==> config.mk <==
export PLATFORM = asap7
export DESIGN_NAME = demux_lane_fifo
export DESIGN_NICKNAME = d
export VERILOG_FILES = /design/src/rtl/demux_pkg.sv /design/src/rtl/lane_fifo_mem.sv /design/src/rtl/demux_lane_fifo.sv
export SDC_FILE = /design/constraint.sdc
export NUM_CORES = 1
export LEC_CHECK = 0
export BUFFER_PORTS_ARGS = -buffer_cell BUFx4_ASAP7_75t_R
export CORE_AREA = 1 1 10.9 11.1
export CORNER = BC
export DETAILED_ROUTE_END_ITERATION = 8
export DIE_AREA = 0 0 11.9 12.1
export HOLD_SLACK_MARGIN = 5.0
export PLACE_DENSITY = 0.58
export SYNTH_ARGS = -nofsm -noshare
export SYNTH_HDL_FRONTEND = slang
export SYNTH_SLANG_ARGS = --single-unit
==> constraint.sdc <==
# times in ps, capacitances in fF
create_clock -name clk -period 530 [get_ports clk]
set_clock_uncertainty 20 [all_clocks]
set_input_delay 106 -clock clk [delete_from_list [all_inputs] [get_ports clk]]
set_output_delay 106 -clock clk [all_outputs]
set_load 5 [all_outputs]
==> src/rtl/demux_pkg.sv <==
`default_nettype none
// ============================================================================
//  Module      : demux_pkg
//  Description : Shared constants and types for the demux lane buffers.
//                Defaults here size each lane FIFO to match the 1:2 demux
//                lane width and expected burst length.
//  Revision    : 1.0 - initial release
// ============================================================================
package demux_pkg;

    // Demux lane word width; default FIFO data width.
    localparam int LANE_W          = 4;

    // Lane FIFO geometry (DEPTH must be a power of two, at least 4).
    localparam int LANE_FIFO_DEPTH = 8;
    localparam int LANE_FIFO_AF_TH = 6;
    localparam int LANE_FIFO_AE_TH = 2;

    // Pointer width for the default depth; count needs one extra bit so it
    // can represent DEPTH itself.
    localparam int LANE_FIFO_PTR_W = $clog2(LANE_FIFO_DEPTH);
    localparam int LANE_FIFO_CNT_W = LANE_FIFO_PTR_W + 1;

    // Per-edge operation class, formed as {push_accepted, pop_accepted}.
    typedef enum logic [1:0] {
        FIFO_OP_IDLE = 2'b00,
        FIFO_OP_POP  = 2'b01,
        FIFO_OP_PUSH = 2'b10,
        FIFO_OP_BOTH = 2'b11
    } fifo_op_e;

endpackage : demux_pkg
`default_nettype wire

==> src/rtl/lane_fifo_mem.sv <==
`default_nettype none
// ============================================================================
//  Module      : lane_fifo_mem
//  Description : DEPTH x DATA_W register array for one lane FIFO.
//                One synchronous write port, one asynchronous read port.
//                Contents are not reset; occupancy tracking lives in the
//                parent, so stale entries are never observed.
//  Ports       : clk        - clock
//                i_wr_en    - write strobe (already qualified by parent)
//                i_wr_addr  - write index
//                i_wr_data  - write word
//                i_rd_addr  - read index
//                o_rd_data  - word at i_rd_addr (combinational)
//  Revision    : 1.0 - initial release
// ============================================================================
module lane_fifo_mem #(
    parameter int DATA_W = 4,
    parameter int DEPTH  = 8,
    parameter int PTR_W  = $clog2(DEPTH)
) (
    input  logic              clk,
    input  logic              i_wr_en,
    input  logic [PTR_W-1:0]  i_wr_addr,
    input  logic [DATA_W-1:0] i_wr_data,
    input  logic [PTR_W-1:0]  i_rd_addr,
    output logic [DATA_W-1:0] o_rd_data
);

    logic [DATA_W-1:0] r_mem [DEPTH];

    always_ff @(posedge clk) begin
        if (i_wr_en) begin
            r_mem[i_wr_addr] <= i_wr_data;
        end
    end

    assign o_rd_data = r_mem[i_rd_addr];

endmodule : lane_fifo_mem
`default_nettype wire

==> src/rtl/demux_lane_fifo.sv <==
`default_nettype none
// ============================================================================
//  Module      : demux_lane_fifo
//  Description : Per-lane receive buffer behind the 1:2 demux. Circular
//                buffer with registered pop output, occupancy count,
//                threshold flags and a sticky overflow/underflow error.
//  Ports       : clk          - clock, all state on rising edge
//                reset        - synchronous active-high reset
//                wr_en        - push request (demux lane valid)
//                data_in      - push data (demux lane data)
//                rd_en        - pop request from consumer
//                data_out     - popped word, registered
//                valid_out    - data_out was popped on the previous edge
//                full/empty   - count == DEPTH / count == 0
//                almost_full  - count >= AF_TH
//                almost_empty - count <= AE_TH
//                count        - occupancy 0..DEPTH
//                fifo_error   - sticky overflow/underflow, cleared by reset
//  Revision    : 1.0 - initial release
// ============================================================================
module demux_lane_fifo
    import demux_pkg::*;
#(
    parameter int DATA_W = LANE_W,
    parameter int DEPTH  = LANE_FIFO_DEPTH,
    parameter int AF_TH  = LANE_FIFO_AF_TH,
    parameter int AE_TH  = LANE_FIFO_AE_TH
) (
    input  logic                     clk,
    input  logic                     reset,
    input  logic                     wr_en,
    input  logic [DATA_W-1:0]        data_in,
    input  logic                     rd_en,
    output logic [DATA_W-1:0]        data_out,
    output logic                     valid_out,
    output logic                     full,
    output logic                     empty,
    output logic                     almost_full,
    output logic                     almost_empty,
    output logic [$clog2(DEPTH):0]   count,
    output logic                     fifo_error
);

    localparam int PTR_W = $clog2(DEPTH);
    localparam int CNT_W = PTR_W + 1;

    localparam logic [CNT_W-1:0] C_CNT_FULL = CNT_W'(DEPTH);
    localparam logic [CNT_W-1:0] C_CNT_AF   = CNT_W'(AF_TH);
    localparam logic [CNT_W-1:0] C_CNT_AE   = CNT_W'(AE_TH);
    localparam logic [CNT_W-1:0] C_CNT_ONE  = CNT_W'(1);
    localparam logic [PTR_W-1:0] C_PTR_ONE  = PTR_W'(1);

    logic [PTR_W-1:0]  r_wr_ptr;
    logic [PTR_W-1:0]  r_rd_ptr;
    logic [CNT_W-1:0]  r_count;
    logic [DATA_W-1:0] r_data_out;
    logic              r_valid_out;
    logic              r_fifo_error;

    logic              w_full;
    logic              w_empty;
    logic              w_push;
    logic              w_pop;
    logic              w_overflow;
    logic              w_underflow;
    logic [DATA_W-1:0] w_rd_data;
    fifo_op_e          w_op;

    // Flags decode the registered count directly so they track it with no lag.
    assign w_full       = (r_count == C_CNT_FULL);
    assign w_empty      = (r_count == '0);

    // A pop frees a slot on the same edge, so a push into a full FIFO is
    // accepted when a pop is also accepted. Pops never fall through an
    // empty FIFO, even if a push arrives on the same edge.
    assign w_pop        = rd_en && !w_empty;
    assign w_push       = wr_en && (!w_full || w_pop);

    assign w_overflow   = wr_en && w_full && !w_pop;
    assign w_underflow  = rd_en && w_empty;

    assign w_op         = fifo_op_e'({w_push, w_pop});

    lane_fifo_mem #(
        .DATA_W (DATA_W),
        .DEPTH  (DEPTH),
        .PTR_W  (PTR_W)
    ) u_mem (
        .clk       (clk),
        .i_wr_en   (w_push),
        .i_wr_addr (r_wr_ptr),
        .i_wr_data (data_in),
        .i_rd_addr (r_rd_ptr),
        .o_rd_data (w_rd_data)
    );

    always_ff @(posedge clk) begin
        if (reset) begin
            r_wr_ptr     <= '0;
            r_rd_ptr     <= '0;
            r_count      <= '0;
            r_data_out   <= '0;
            r_valid_out  <= 1'b0;
            r_fifo_error <= 1'b0;
        end else begin
            case (w_op)
                FIFO_OP_PUSH: r_count <= r_count + C_CNT_ONE;
                FIFO_OP_POP:  r_count <= r_count - C_CNT_ONE;
                default:      r_count <= r_count;
            endcase

            // Pointers are exactly PTR_W bits, so they wrap DEPTH-1 -> 0.
            if (w_push) begin
                r_wr_ptr <= r_wr_ptr + C_PTR_ONE;
            end

            // data_out holds its last value on edges without a pop.
            if (w_pop) begin
                r_rd_ptr   <= r_rd_ptr + C_PTR_ONE;
                r_data_out <= w_rd_data;
            end
            r_valid_out <= w_pop;

            if (w_overflow || w_underflow) begin
                r_fifo_error <= 1'b1;
            end
        end
    end

    assign data_out     = r_data_out;
    assign valid_out    = r_valid_out;
    assign count        = r_count;
    assign fifo_error   = r_fifo_error;
    assign full         = w_full;
    assign empty        = w_empty;
    assign almost_full  = (r_count >= C_CNT_AF);
    assign almost_empty = (r_count <= C_CNT_AE);

endmodule : demux_lane_fifo
`default_nettype wire

=== Word level (Yosys, flattened, before mapping) ===
Memories as Yosys holds them, arrays and structs flattened. A register that Yosys moved wholly into a read port is not among the register bits.
Index checks and enable logic that the tools add are counted.

* RAM bits: 32
* Word-level logic and storage cells: 30
* Register bits after elaboration: 12
* Memories: 1

* Eq/ne operators: 3
* $add $sub $neg: 4
* Magnitude comparators: 2
* Reductions and logical operators: 12
* Muxes and demuxes: 3

{| class="wikitable"
|+ Memories
! memory !! depth !! bits a word !! rd ports !! clocked after memory_dff !! wr ports !! RTL line !! text
|-
| u_mem.r_mem || 8 || 4 || 1 || 1 || 1 || lane_fifo_mem.sv:29 || <nowiki>logic [DATA_W-1:0] r_mem [DEPTH];</nowiki>
|}

{| class="wikitable"
|+ Operators with widths
! cell !! count
|-
| case mux 4 bit (2 select lines) || 1
|-
| adder 3 x 1 -> 3 bit (second input constant) || 2
|-
| logical AND 1 bit || 5
|-
| adder 4 x 1 -> 4 bit (second input constant) || 1
|-
| equality test 4 bit (second input constant) || 1
|-
| >= comparator 4 x 3 -> 1 bit (second input constant) || 1
|-
| <= comparator 4 x 2 -> 1 bit (second input constant) || 1
|-
| zero test 4 bit || 1
|-
| subtractor 4 x 1 -> 4 bit (second input constant) || 1
|-
| zero test 1 bit || 3
|-
| equality test 2 x 1 -> 1 bit (second input constant) || 1
|-
| equality test 2 bit (second input constant) || 1
|-
| logical OR 1 bit || 2
|-
| two-way mux 1 bit || 2
|-
| nonzero test 2 bit || 1
|}

=== Longest topological paths before layout ===
Gate-level depths: netlist of run 1.

* Word-level depth: 7
* Gate-level depth with buffers: 8
* Mapped depth without buffers: 6

=== Cells and area by module ===
A second synthesis of run 1 with hierarchy kept.

* Cell total of the unflattened synthesis: 275
* Area total of the unflattened synthesis: 34.788 um2

{| class="wikitable"
|+ Modules (own cells, without submodules)
! module !! area each (um2) !! cells each !! instances
|-
| lane_fifo_mem || 21.870 || 175 || 1
|-
| demux_lane_fifo || 12.918 || 100 || 1
|}

=== Worst setup path before layout of run 1 ===
No wires, ideal clock.

* Path kind: input port to flip-flop
* Start point: input port rd_en
* End point: register r_count[2] (netlist: count[2])
* Path buffers: 2
* Arrival time: 241.8 ps
* Path slack: 253.5 ps
* Cell stages on the path: 7
* Path through: BUFx6f OA211x2 BUFx6f FAx1 AOI211x1 AO221x2 OAI21x1

* Cells in the longest elaborated chain, start to end: 5
* Elaborated cells on any way between the ends: 7
* Classes of those cells: 2 x eq/ne; 1 x mux; 4 x reduce/logical

{| class="wikitable"
|+ RTL lines
! element !! RTL line !! text
|-
| start: declaration || demux_lane_fifo.sv:33 || <nowiki>input logic rd_en,</nowiki>
|-
| logical AND 1 bit * || demux_lane_fifo.sv:76 || <nowiki>assign w_pop = rd_en && !w_empty;</nowiki>
|-
| logical OR 1 bit || demux_lane_fifo.sv:77 || <nowiki>assign w_push = wr_en && (!w_full || w_pop);</nowiki>
|-
| logical AND 1 bit || demux_lane_fifo.sv:77 ||
|-
| equality test 2 x 1 -> 1 bit / equality test 2 bit (equally long branches) || demux_lane_fifo.sv:106 || <nowiki>case (w_op)</nowiki>
|-
| case mux 4 bit (2 select lines) / nonzero test 2 bit (equally long branches) || n/a ||
|-
| end signal: assignment || demux_lane_fifo.sv:107 || <nowiki>FIFO_OP_PUSH: r_count <= r_count + C_CNT_ONE;</nowiki>
|-
| end signal: assignment || demux_lane_fifo.sv:108 || <nowiki>FIFO_OP_POP: r_count <= r_count - C_CNT_ONE;</nowiki>
|-
| end signal: assignment || demux_lane_fifo.sv:109 || <nowiki>default: r_count <= r_count;</nowiki>
|-
| end: declaration || demux_lane_fifo.sv:55 || <nowiki>logic [CNT_W-1:0] r_count;</nowiki>
|}

Every way passes the cells marked *; elsewhere a longest branch is shown, timed or not.
A chain may end at the register's enable or synchronous reset.

=== Worst setup path after layout of run 1 ===
* Start point: register r_count[2] (netlist: count[2])
* End point: output port full

* Cells in the longest elaborated chain, start to end: 1

{| class="wikitable"
|+ RTL lines
! element !! RTL line !! text
|-
| equality test 4 bit || demux_lane_fifo.sv:70 || <nowiki>assign w_full = (r_count == C_CNT_FULL);</nowiki>
|-
| end: declaration || demux_lane_fifo.sv:36 || <nowiki>output logic full,</nowiki>
|}

Every way passes these cells.

==> flow_metrics.env, run 1 <==
export IMPL_synth_cell_types=36
export IMPL_nets=308
export IMPL_holdPathEnd="fifo_error$_SDFFE_PP0P_"
export IMPL_cts_buffers=5
export IMPL_crit_required_ps=404
export IMPL_cts_sinks=48
export IMPL_rrSetupSlack_ps=279
export IMPL_fin_crit_sh=0.614
export IMPL_rows=37
export IMPL_worst_endpoint_arrival_ps=199
export IMPL_core_area_um2=98.2
export IMPL_vias=2337
export IMPL_r2r_end="data_out[1]$_SDFFE_PP0P_"
export IMPL_slew_headroom=0.311
export IMPL_dieArea_um2=144
export IMPL_syn_area_per_cell_um2=0.124
export IMPL_rsz0062_at_grt="false"
export IMPL_start_util=0.366
export IMPL_cts_buffer_depth=2
export IMPL_synth_ff_type="DFFHQNx1"
export IMPL_wl_m4_um=36
export IMPL_grt_pass1_wl_um=1060
export IMPL_avgViaCountPerCell=6.27
export IMPL_leakage_nw=24.4
export IMPL_fin_tns_setup_ps=0
export IMPL_io_buffer_count=21
export IMPL_ys_ff_latch=48
export IMPL_max_freq_ghz=3.07
export IMPL_period_needed_ps=325
export IMPL_critPathBufInv=2
export IMPL_clkTransAtPathRegs_ps=32
export IMPL_yosysSeqAreaShare=0.390
export IMPL_grt_max_degree=36
export IMPL_hold_slack_ps=18.0
export IMPL_drive_gt1_frac=0.258
export IMPL_top_layer_used="M5"
export IMPL_hold_path_class="register to register"
export IMPL_critical_path_top_delay_family="simple AND/OR/NAND/NOR gates"
export IMPL_cts_setup_buffers=0
export IMPL_hold_viol=0
export IMPL_power_per_cell_area_nw_per_um2=12800
export IMPL_crit_chain="NAND3x2, OR2x4, INVx1, BUFx4"
export IMPL_placed_area_um2=38.3
export IMPL_design_area_um2=39.0
export IMPL_yosys_warnings=1
export IMPL_drc=0
export IMPL_layout_common_cells="INVx1, DFFHQNx1, AND3x1, AO21x1, NAND2x1"
export IMPL_whs_path_depth=1
export IMPL_dp_cells=366
export IMPL_grtUsageTotal=0.0568
export IMPL_critPathMaxFanout=10
export IMPL_status="completed"
export IMPL_drt_iter0_drc=60
export IMPL_antenna_left=0
export IMPL_ctsResizeCount=0
export IMPL_cts_root_buf="BUFx2"
export IMPL_wl_m2_um=291
export IMPL_die_h_um=12.1
export IMPL_htreeDepth=2
export IMPL_ir_worst_vdd_mv=2.70
export IMPL_worstSetupPathType="register to output pin"
export IMPL_tightest_slew_ps=220
export IMPL_area_delta_synth_final_pct=8.52
export IMPL_reg2reg_from="r_rd_ptr[0]$_SDFFE_PP0P_"
export IMPL_wirelength_um=646
export IMPL_routedWlPerCell_um=1.73
export IMPL_crit_path_top_delay_cell="DFFHQNx1"
export IMPL_final_cells=373
export IMPL_synthesis_nets=298
export IMPL_ios=22
export IMPL_synth_area_um2=35.9
export IMPL_grt_overflow=0
export IMPL_grt_pass1_vias=2192
export IMPL_synth_async_reset_ratio=0
export IMPL_drv_slew=0
export IMPL_antenna_cells=0
export IMPL_critPathMaxStageDelay_ps=62
export IMPL_cts_tree="built"
export IMPL_reg2reg_depth=3
export IMPL_place_hpwl_um=454
export IMPL_netlist_instances=289
export IMPL_cap_violations=0
export IMPL_wl_m3_um=304
export IMPL_min_delay_start="fifo_error$_SDFFE_PP0P_"
export IMPL_hold_buffers=0
export IMPL_routabilityCongestion=0.516
export IMPL_die_width_um=11.9
export IMPL_firstDrtPassIters=4
export IMPL_cp_start_kind="register"
export IMPL_clock_latency_ps=42
export IMPL_setup_viol=0
export IMPL_endpoint_kind="output pin"
sequential cells by signal, summed over array words and instances (netlist names):
name,flops
valid_out,1
u_mem.r_mem,32
r_wr_ptr,3
data_out,4
count,4
r_rd_ptr,3
fifo_error,1
area by class of cell:
type                            count  area [µm²]
Tap cell                           74        2.16
Multi-Input combinational cell    175        17.9
Timing Repair Buffer               21        2.14
Clock buffer                        7       0.671
Inverter                           48        2.10
Fill cell                         513        59.2
Sequential cell                    48        14.0
stage by stage:
stage / power [W] / setup slack [ps] / utilization
final: 0.000499 / 205 / 0.397
after global routing: 0.000518 / 196 / 0.397
after CTS: 0.000502 / 205 / 0.397
after detailed placement: 0.000435 / 227 / 0.390
after global placement: 0.000434 / 229 / 0.390
after floorplan: 0.000403 / 254 / -
synthesized netlist by cell type (all sizes together) (3+ instances only):
| cell type | n | area, µm² |
|---|---|---|
| AO21 | 38 | 3.47 |
| AO32 | 4 | 0.467 |
| OR3 | 11 | 1.01 |
| OA211 | 20 | 2.33 |
| INV | 48 | 2.10 |
| DFFHQN | 48 | 14.0 |
| NOR2 | 12 | 1.11 |
| OA31 | 3 | 0.656 |
| NAND2 | 26 | 2.27 |
| AND2 | 3 | 0.262 |
| OR2 | 3 | 0.408 |
| BUF | 18 | 1.91 |
| AND3 | 36 | 3.15 |
worst max path at each step:
stage	startpoint	endpoint	slack [ps]	depth (start not counted)
after floorplan	rd_en	count[2]$_SDFFE_PP0P_	254	7
after global placement	wr_en	count[2]$_SDFFE_PP0P_	229	7
after detailed placement	wr_en	count[2]$_SDFFE_PP0P_	227	7
after CTS	count[2]$_SDFFE_PP0P_	full	205	4
after global routing	count[2]$_SDFFE_PP0P_	full	196	4
final	count[2]$_SDFFE_PP0P_	full	205	4
metal layers:
layer / GRT usage / vias up
M1: - / 988
M2: 0.139 / 1270
M3: 0.107 / 68
M4: 0.0174 / 11
M5: 0.0148 / 0
M6: 0 / 0
M7: 0 / -
logic make-up (layout without fill, tap and decap cells):
family	count (synthesis)	in the layout	synth area share
compound gates	74	74	0.229
flops	48	48	0.390
buf+inv	66	76	0.112
simple gates	98	98	0.255
xor+xnor	2	2	0.00893
fa+ha+maj	1	1	0.00568
where the power goes:
| part | internal [W] | leakage, nW | switching [W] | total (W) |
|---|---|---|---|---|
| logic | 0.000109 | 16.2 | 0.0000944 | 0.000203 |
| clock network | 0.0000281 | 0.489 | 0.0000434 | 0.0000714 |
| registers | 0.000184 | 7.75 | 0.0000407 | 0.000225 |
| total | 0.000321 | 24.4 | 0.000178 | 0.000499 |
(Power assumes the default switching activity.)
==> run 2: changes to the inputs <==
- clock period: 530 -> 339 ps (I/O delays scaled with it)
==> run 2 against run 1 <==
Wire length is 3.3% higher. Register-to-register slack worse by 190 ps. Critical path depth stayed put. Sequential cell count stayed put.
==> flow_metrics.env, run 2 (synthesized netlist as in run 1, its figures left out) <==
export IMPL_crit_path_top_delay_cell="DFFHQNx1"
export IMPL_final_core_util=0.401
export IMPL_placed_area_um2=38.4
export IMPL_critical_path_top_delay_family="simple AND/OR/NAND/NOR gates"
export IMPL_p_int_w=0.000519
export IMPL_reg2reg_depth=6
export IMPL_clkTransAtPathRegs_ps=34
export IMPL_clock_latency_ps=43
export IMPL_fin_crit_sh=0.856
export IMPL_multi_input_area_um2=17.9
export IMPL_area_delta_synth_final_pct=9.54
export IMPL_grt_pass1_wl_um=1060
export IMPL_worst_endpoint_arrival_ps=202
export IMPL_hold_buffers=0
export IMPL_crit_required_ps=251
export IMPL_tightest_slew_ps=82.0
export IMPL_vias=2443
export IMPL_grtUsageTotal=0.0581
export IMPL_ctsResizeCount=0
export IMPL_r2r_end="count[2]$_SDFFE_PP0P_"
export IMPL_cts_root_buf="BUFx2"
export IMPL_ir_worst_vdd_mv=4.37
export IMPL_routedWlPerCell_um=1.78
export IMPL_io_buffer_count=21
export IMPL_worstSetupPathType="register to output pin"
export IMPL_nets=309
export IMPL_cts_setup_buffers=0
export IMPL_layout_common_cells="INVx1, DFFHQNx1, AND3x1, AO21x1, NAND2x1"
export IMPL_power_per_cell_area_nw_per_um2=20400
export IMPL_final_seq_area_um2=14.0
export IMPL_holdPathEnd="fifo_error$_SDFFE_PP0P_"
export IMPL_cts_buffer_depth=2
export IMPL_ios=22
export IMPL_rsz0062_at_grt="false"
export IMPL_grtUsagem2=0.138
export IMPL_grt_overflow=0
export IMPL_firstDrtPassIters=2
export IMPL_cap_violations=0
export IMPL_cts_tree="built"
export IMPL_largest_reg_flops=32
export IMPL_cp_start_kind="register"
export IMPL_p_switching_w=0.000285
export IMPL_critPathBufInv=2
export IMPL_crit_chain="NAND3x2, OR2x4, INVx1, BUFx4"
export IMPL_fin_tns_setup_ps=0
export IMPL_core_area_um2=98.2
export IMPL_rrSetupSlack_ps=91
export IMPL_htreeDepth=2
export IMPL_die_h_um=12.1
export IMPL_switching_share=0.355
export IMPL_rows=37
export IMPL_whs_path_depth=1
export IMPL_critPathMaxStageDelay_ps=63
export IMPL_grt_pass1_vias=2256
export IMPL_comb_power_share=0.423
export IMPL_avgViaCountPerCell=6.51
export IMPL_drt_iter0_drc=52
export IMPL_die_width_um=11.9
export IMPL_critPathMaxFanout=10
export IMPL_hold_path_class="register to register"
export IMPL_period_needed_ps=290
export IMPL_drv_slew=0
export IMPL_antenna_left=0
export IMPL_seq_power_share=0.405
export IMPL_setup_viol=0
export IMPL_routabilityCongestion=0.520
export IMPL_cts_buffers=5
export IMPL_wirelength_um=667
export IMPL_leakage_nw=24.8
export IMPL_slew_headroom=0.744
export IMPL_cts_sinks=48
export IMPL_place_hpwl_um=460
export IMPL_power_frac_clock=0.173
export IMPL_dieArea_um2=144
export IMPL_grt_use_m3=0.112
export IMPL_hold_slack_ps=18.5
export IMPL_status="completed"
export IMPL_grt_max_degree=36
export IMPL_reg2reg_from="count[3]$_SDFFE_PP0P_"
export IMPL_endpoint_kind="output pin"
export IMPL_design_area_um2=39.3
export IMPL_fill_cells=492
export IMPL_start_util=0.366
export IMPL_largest_register="u_mem.r_mem"
export IMPL_hold_viol=0
export IMPL_max_freq_ghz=3.45
export IMPL_grt_util_m4=0.0174
export IMPL_drc=0
export IMPL_antenna_cells=0
export IMPL_dp_cells=367
export IMPL_min_delay_start="fifo_error$_SDFFE_PP0P_"
export IMPL_final_cells=375
export IMPL_drive_gt1_frac=0.262
export IMPL_busiest_layer="M2"
[run 2: per-stage QoR]
stage	total power (W)	setup WS, ps
3_5_place_dp	0.000674	73.7
4_1_cts	0.000805	51.0
3_3_place_gp	0.000674	76.1
6_report	0.000804	48.9
2_1_floorplan	0.000630	101
5_1_grt	0.000828	43.0
[run 2: worst max path at each step]
stage	startpoint	to	slack [ps]	cells after the start
floorplan	rd_en	count[2]$_SDFFE_PP0P_	101	7
global placement	wr_en	count[2]$_SDFFE_PP0P_	76	7
detailed placement	wr_en	count[2]$_SDFFE_PP0P_	74	7
CTS	count[2]$_SDFFE_PP0P_	full	51	4
global route	count[2]$_SDFFE_PP0P_	full	43	4
finish	count[2]$_SDFFE_PP0P_	full	49	4
[run 2: layout make-up]
type | instances | area share
repair buffers | 22 | 0.0567
multi-input cells | 175 | 0.455
clock buffers | 8 | 0.0241
inverters | 48 | 0.0534
well taps | 74 | 0.0549
flip-flops and latches | 48 | 0.356
[run 2: per-layer routing]
metal | share of wire | routed length (µm)
M6 | 0 | 0
M7 | 0 | 0
M4 | 0.057 | 38
M3 | 0.48 | 317
M2 | 0.44 | 296
M5 | 0.021 | 14
[run 2: worst reg2reg max path, delay by kind of cell (launching register included)]
kind                     cells  stage delay [ps]
flip-flops                   1               69
adder cells (fa/ha/maj)      1               31
AO/OA/AOI/OAI                4               93
buffers and inverters        1               27
[run 2: power by group through the flow]
stage               sequential, W  clock [W]  combinational (W)
floorplan                0.000322          0           0.000309
global placement         0.000333          0           0.000340
detailed placement       0.000334          0           0.000340
CTS                      0.000325   0.000139           0.000341
global route             0.000328   0.000145           0.000354
finish                   0.000325   0.000139           0.000340
==> run 3: changes to the inputs <==
- PLACE_DENSITY: 0.58 -> 0.57
==> run 3 against run 2 <==
Total power fell by 5.8%. Utilization fell by 0.45 points. Sequential power is essentially flat. Clock-buffer cell count fell by 3. Worst setup slack improved by 0.83 ps. Combinational power barely moved. Critical path depth stayed put. Highest routed layer unchanged.
==> flow_metrics.env, run 3 (synthesized netlist as in run 1, its figures left out) <==
export IMPL_final_core_util=0.396
export IMPL_rsz0062_at_grt="false"
export IMPL_nets=309
export IMPL_io_buffer_count=21
export IMPL_worstSetupPathType="register to output pin"
export IMPL_rrSetupSlack_ps=88
export IMPL_p_switching_w=0.000282
export IMPL_endpoint_kind="output pin"
export IMPL_critPathBufInv=2
export IMPL_hold_buffers=0
export IMPL_largest_register="u_mem.r_mem"
export IMPL_min_delay_start="fifo_error$_SDFFE_PP0P_"
export IMPL_critical_path_top_delay_family="simple AND/OR/NAND/NOR gates"
export IMPL_antenna_cells=0
export IMPL_grt_pass1_vias=2143
export IMPL_tightest_slew_ps=84.3
export IMPL_grt_max_degree=36
export IMPL_status="completed"
export IMPL_fin_crit_sh=0.853
export IMPL_firstDrtPassIters=3
export IMPL_critPathMaxStageDelay_ps=62
export IMPL_clock_latency_ps=43
export IMPL_leakage_nw=24.4
export IMPL_crit_path_top_delay_cell="DFFHQNx1"
export IMPL_clkTransAtPathRegs_ps=31
export IMPL_cts_sinks=48
export IMPL_wirelength_um=637
export IMPL_area_delta_synth_final_pct=8.32
export IMPL_htreeDepth=2
export IMPL_fin_tns_setup_ps=0
export IMPL_place_hpwl_um=448
export IMPL_avgViaCountPerCell=6.33
export IMPL_cts_root_buf="BUFx2"
export IMPL_rows=37
export IMPL_start_util=0.366
export IMPL_core_area_um2=98.2
export IMPL_die_h_um=12.1
export IMPL_largest_reg_flops=32
export IMPL_cts_setup_buffers=0
export IMPL_critPathMaxFanout=10
export IMPL_layout_common_cells="INVx1, DFFHQNx1, AND3x1, AO21x1, NAND2x1"
export IMPL_cp_start_kind="register"
export IMPL_crit_required_ps=251
export IMPL_hold_path_class="register to register"
export IMPL_ios=22
export IMPL_slew_headroom=0.737
export IMPL_drv_slew=0
export IMPL_reg2reg_depth=6
export IMPL_ir_worst_vdd_mv=5.99
export IMPL_routedWlPerCell_um=1.70
export IMPL_setup_viol=0
export IMPL_holdPathEnd="fifo_error$_SDFFE_PP0P_"
export IMPL_routabilityCongestion=0.521
export IMPL_power_frac_clock=0.125
export IMPL_seq_power_share=0.430
export IMPL_ctsResizeCount=0
export IMPL_cap_violations=0
export IMPL_r2r_end="count[2]$_SDFFE_PP0P_"
export IMPL_grtUsageTotal=0.0566
export IMPL_max_freq_ghz=3.46
export IMPL_crit_chain="NAND3x2, OR2x4, INVx1, BUFx4"
export IMPL_worst_endpoint_arrival_ps=201
export IMPL_drt_iter0_drc=49
export IMPL_grt_overflow=0
export IMPL_grt_pass1_wl_um=1050
export IMPL_switching_share=0.372
export IMPL_total_power_w=0.000757
export IMPL_period_needed_ps=289
export IMPL_cts_buffers=5
export IMPL_cts_tree="built"
export IMPL_power_per_cell_area_nw_per_um2=19500
export IMPL_dieArea_um2=144
export IMPL_p_int_w=0.000475
export IMPL_antenna_left=0
export IMPL_drive_gt1_frac=0.260
export IMPL_drc=0
export IMPL_fill_cells=500
export IMPL_vias=2366
export IMPL_reg2reg_from="count[3]$_SDFFE_PP0P_"
export IMPL_comb_power_share=0.445
export IMPL_cts_buffer_depth=2
export IMPL_die_width_um=11.9
export IMPL_whs_path_depth=1
export IMPL_hold_viol=0
==> run 3: cell count changes in the layout (fill, tap and decap cells not counted), sizes merged <==
| cell | previous run | this run |
|---|---|---|
| INV | 48 | 50 |
| BUF | 30 | 27 |
==> run 3: worst register-to-register path, stage delays in order (launching register included) <==
cell      delay, ps
DFFHQNx1         69
INVx1            27
OA211x2          37
FAx1             31
AOI211x1         19
AO221x2          31
OAI21x1           6
==> run 3: metrics by stage <==
stage | setup WS (ps) | cells | cell area, µm² | hold WS (ps)
floorplan | 101 | 289 | 35.9 | 15.3
CTS | 51.7 | 374 | 38.9 | 17.8
detailed placement | 74.3 | 367 | 38.4 | 16.6
global placement | 76.2 | 367 | 38.4 | 16.3
finish | 49.7 | 374 | 38.9 | 17.4
global route | 43.7 | 374 | 38.9 | 19.3
==> run 3: worst max path at each step <==
stage / start / end / slack [ps] / cells after the start
6_report: count[2]$_SDFFE_PP0P_ / full / 50 / 4
4_1_cts: count[2]$_SDFFE_PP0P_ / full / 52 / 4
5_1_grt: count[2]$_SDFFE_PP0P_ / full / 44 / 4
2_1_floorplan: rd_en / count[2]$_SDFFE_PP0P_ / 101 / 7
3_3_place_gp: wr_en / count[2]$_SDFFE_PP0P_ / 76 / 7
3_5_place_dp: wr_en / count[2]$_SDFFE_PP0P_ / 74 / 7
==> run 3: power groups by stage <==
| stage | sequential [W] | clock, W | combinational [W] |
|---|---|---|---|
| 6_report | 0.000325 | 0.0000947 | 0.000337 |
| 3_3_place_gp | 0.000334 | 0 | 0.000337 |
| 3_5_place_dp | 0.000334 | 0 | 0.000337 |
| 5_1_grt | 0.000328 | 0.000102 | 0.000353 |
| 2_1_floorplan | 0.000322 | 0 | 0.000309 |
| 4_1_cts | 0.000325 | 0.0000958 | 0.000338 |
==> run 3: per-layer routing <==
layer	routed length, µm	GRT usage
M6	0	0
M7	0	0
M2	283	0.141
M3	291	0.104
M4	45	0.0168
M5	16	0.0168
==> run 3: final cells by class <==
| cell class | count | area, µm² | share of cell area |
|---|---|---|---|
| tap | 74 | 2.16 | 0.0555 |
| sequential | 48 | 14.0 | 0.360 |
| clock buffer | 5 | 0.365 | 0.00937 |
| multi-input combinational | 175 | 17.9 | 0.460 |
| timing repair buffer | 22 | 2.23 | 0.0573 |
| inverter | 48 | 2.10 | 0.0540 |
| clock inverter | 2 | 0.146 | 0.00375 |
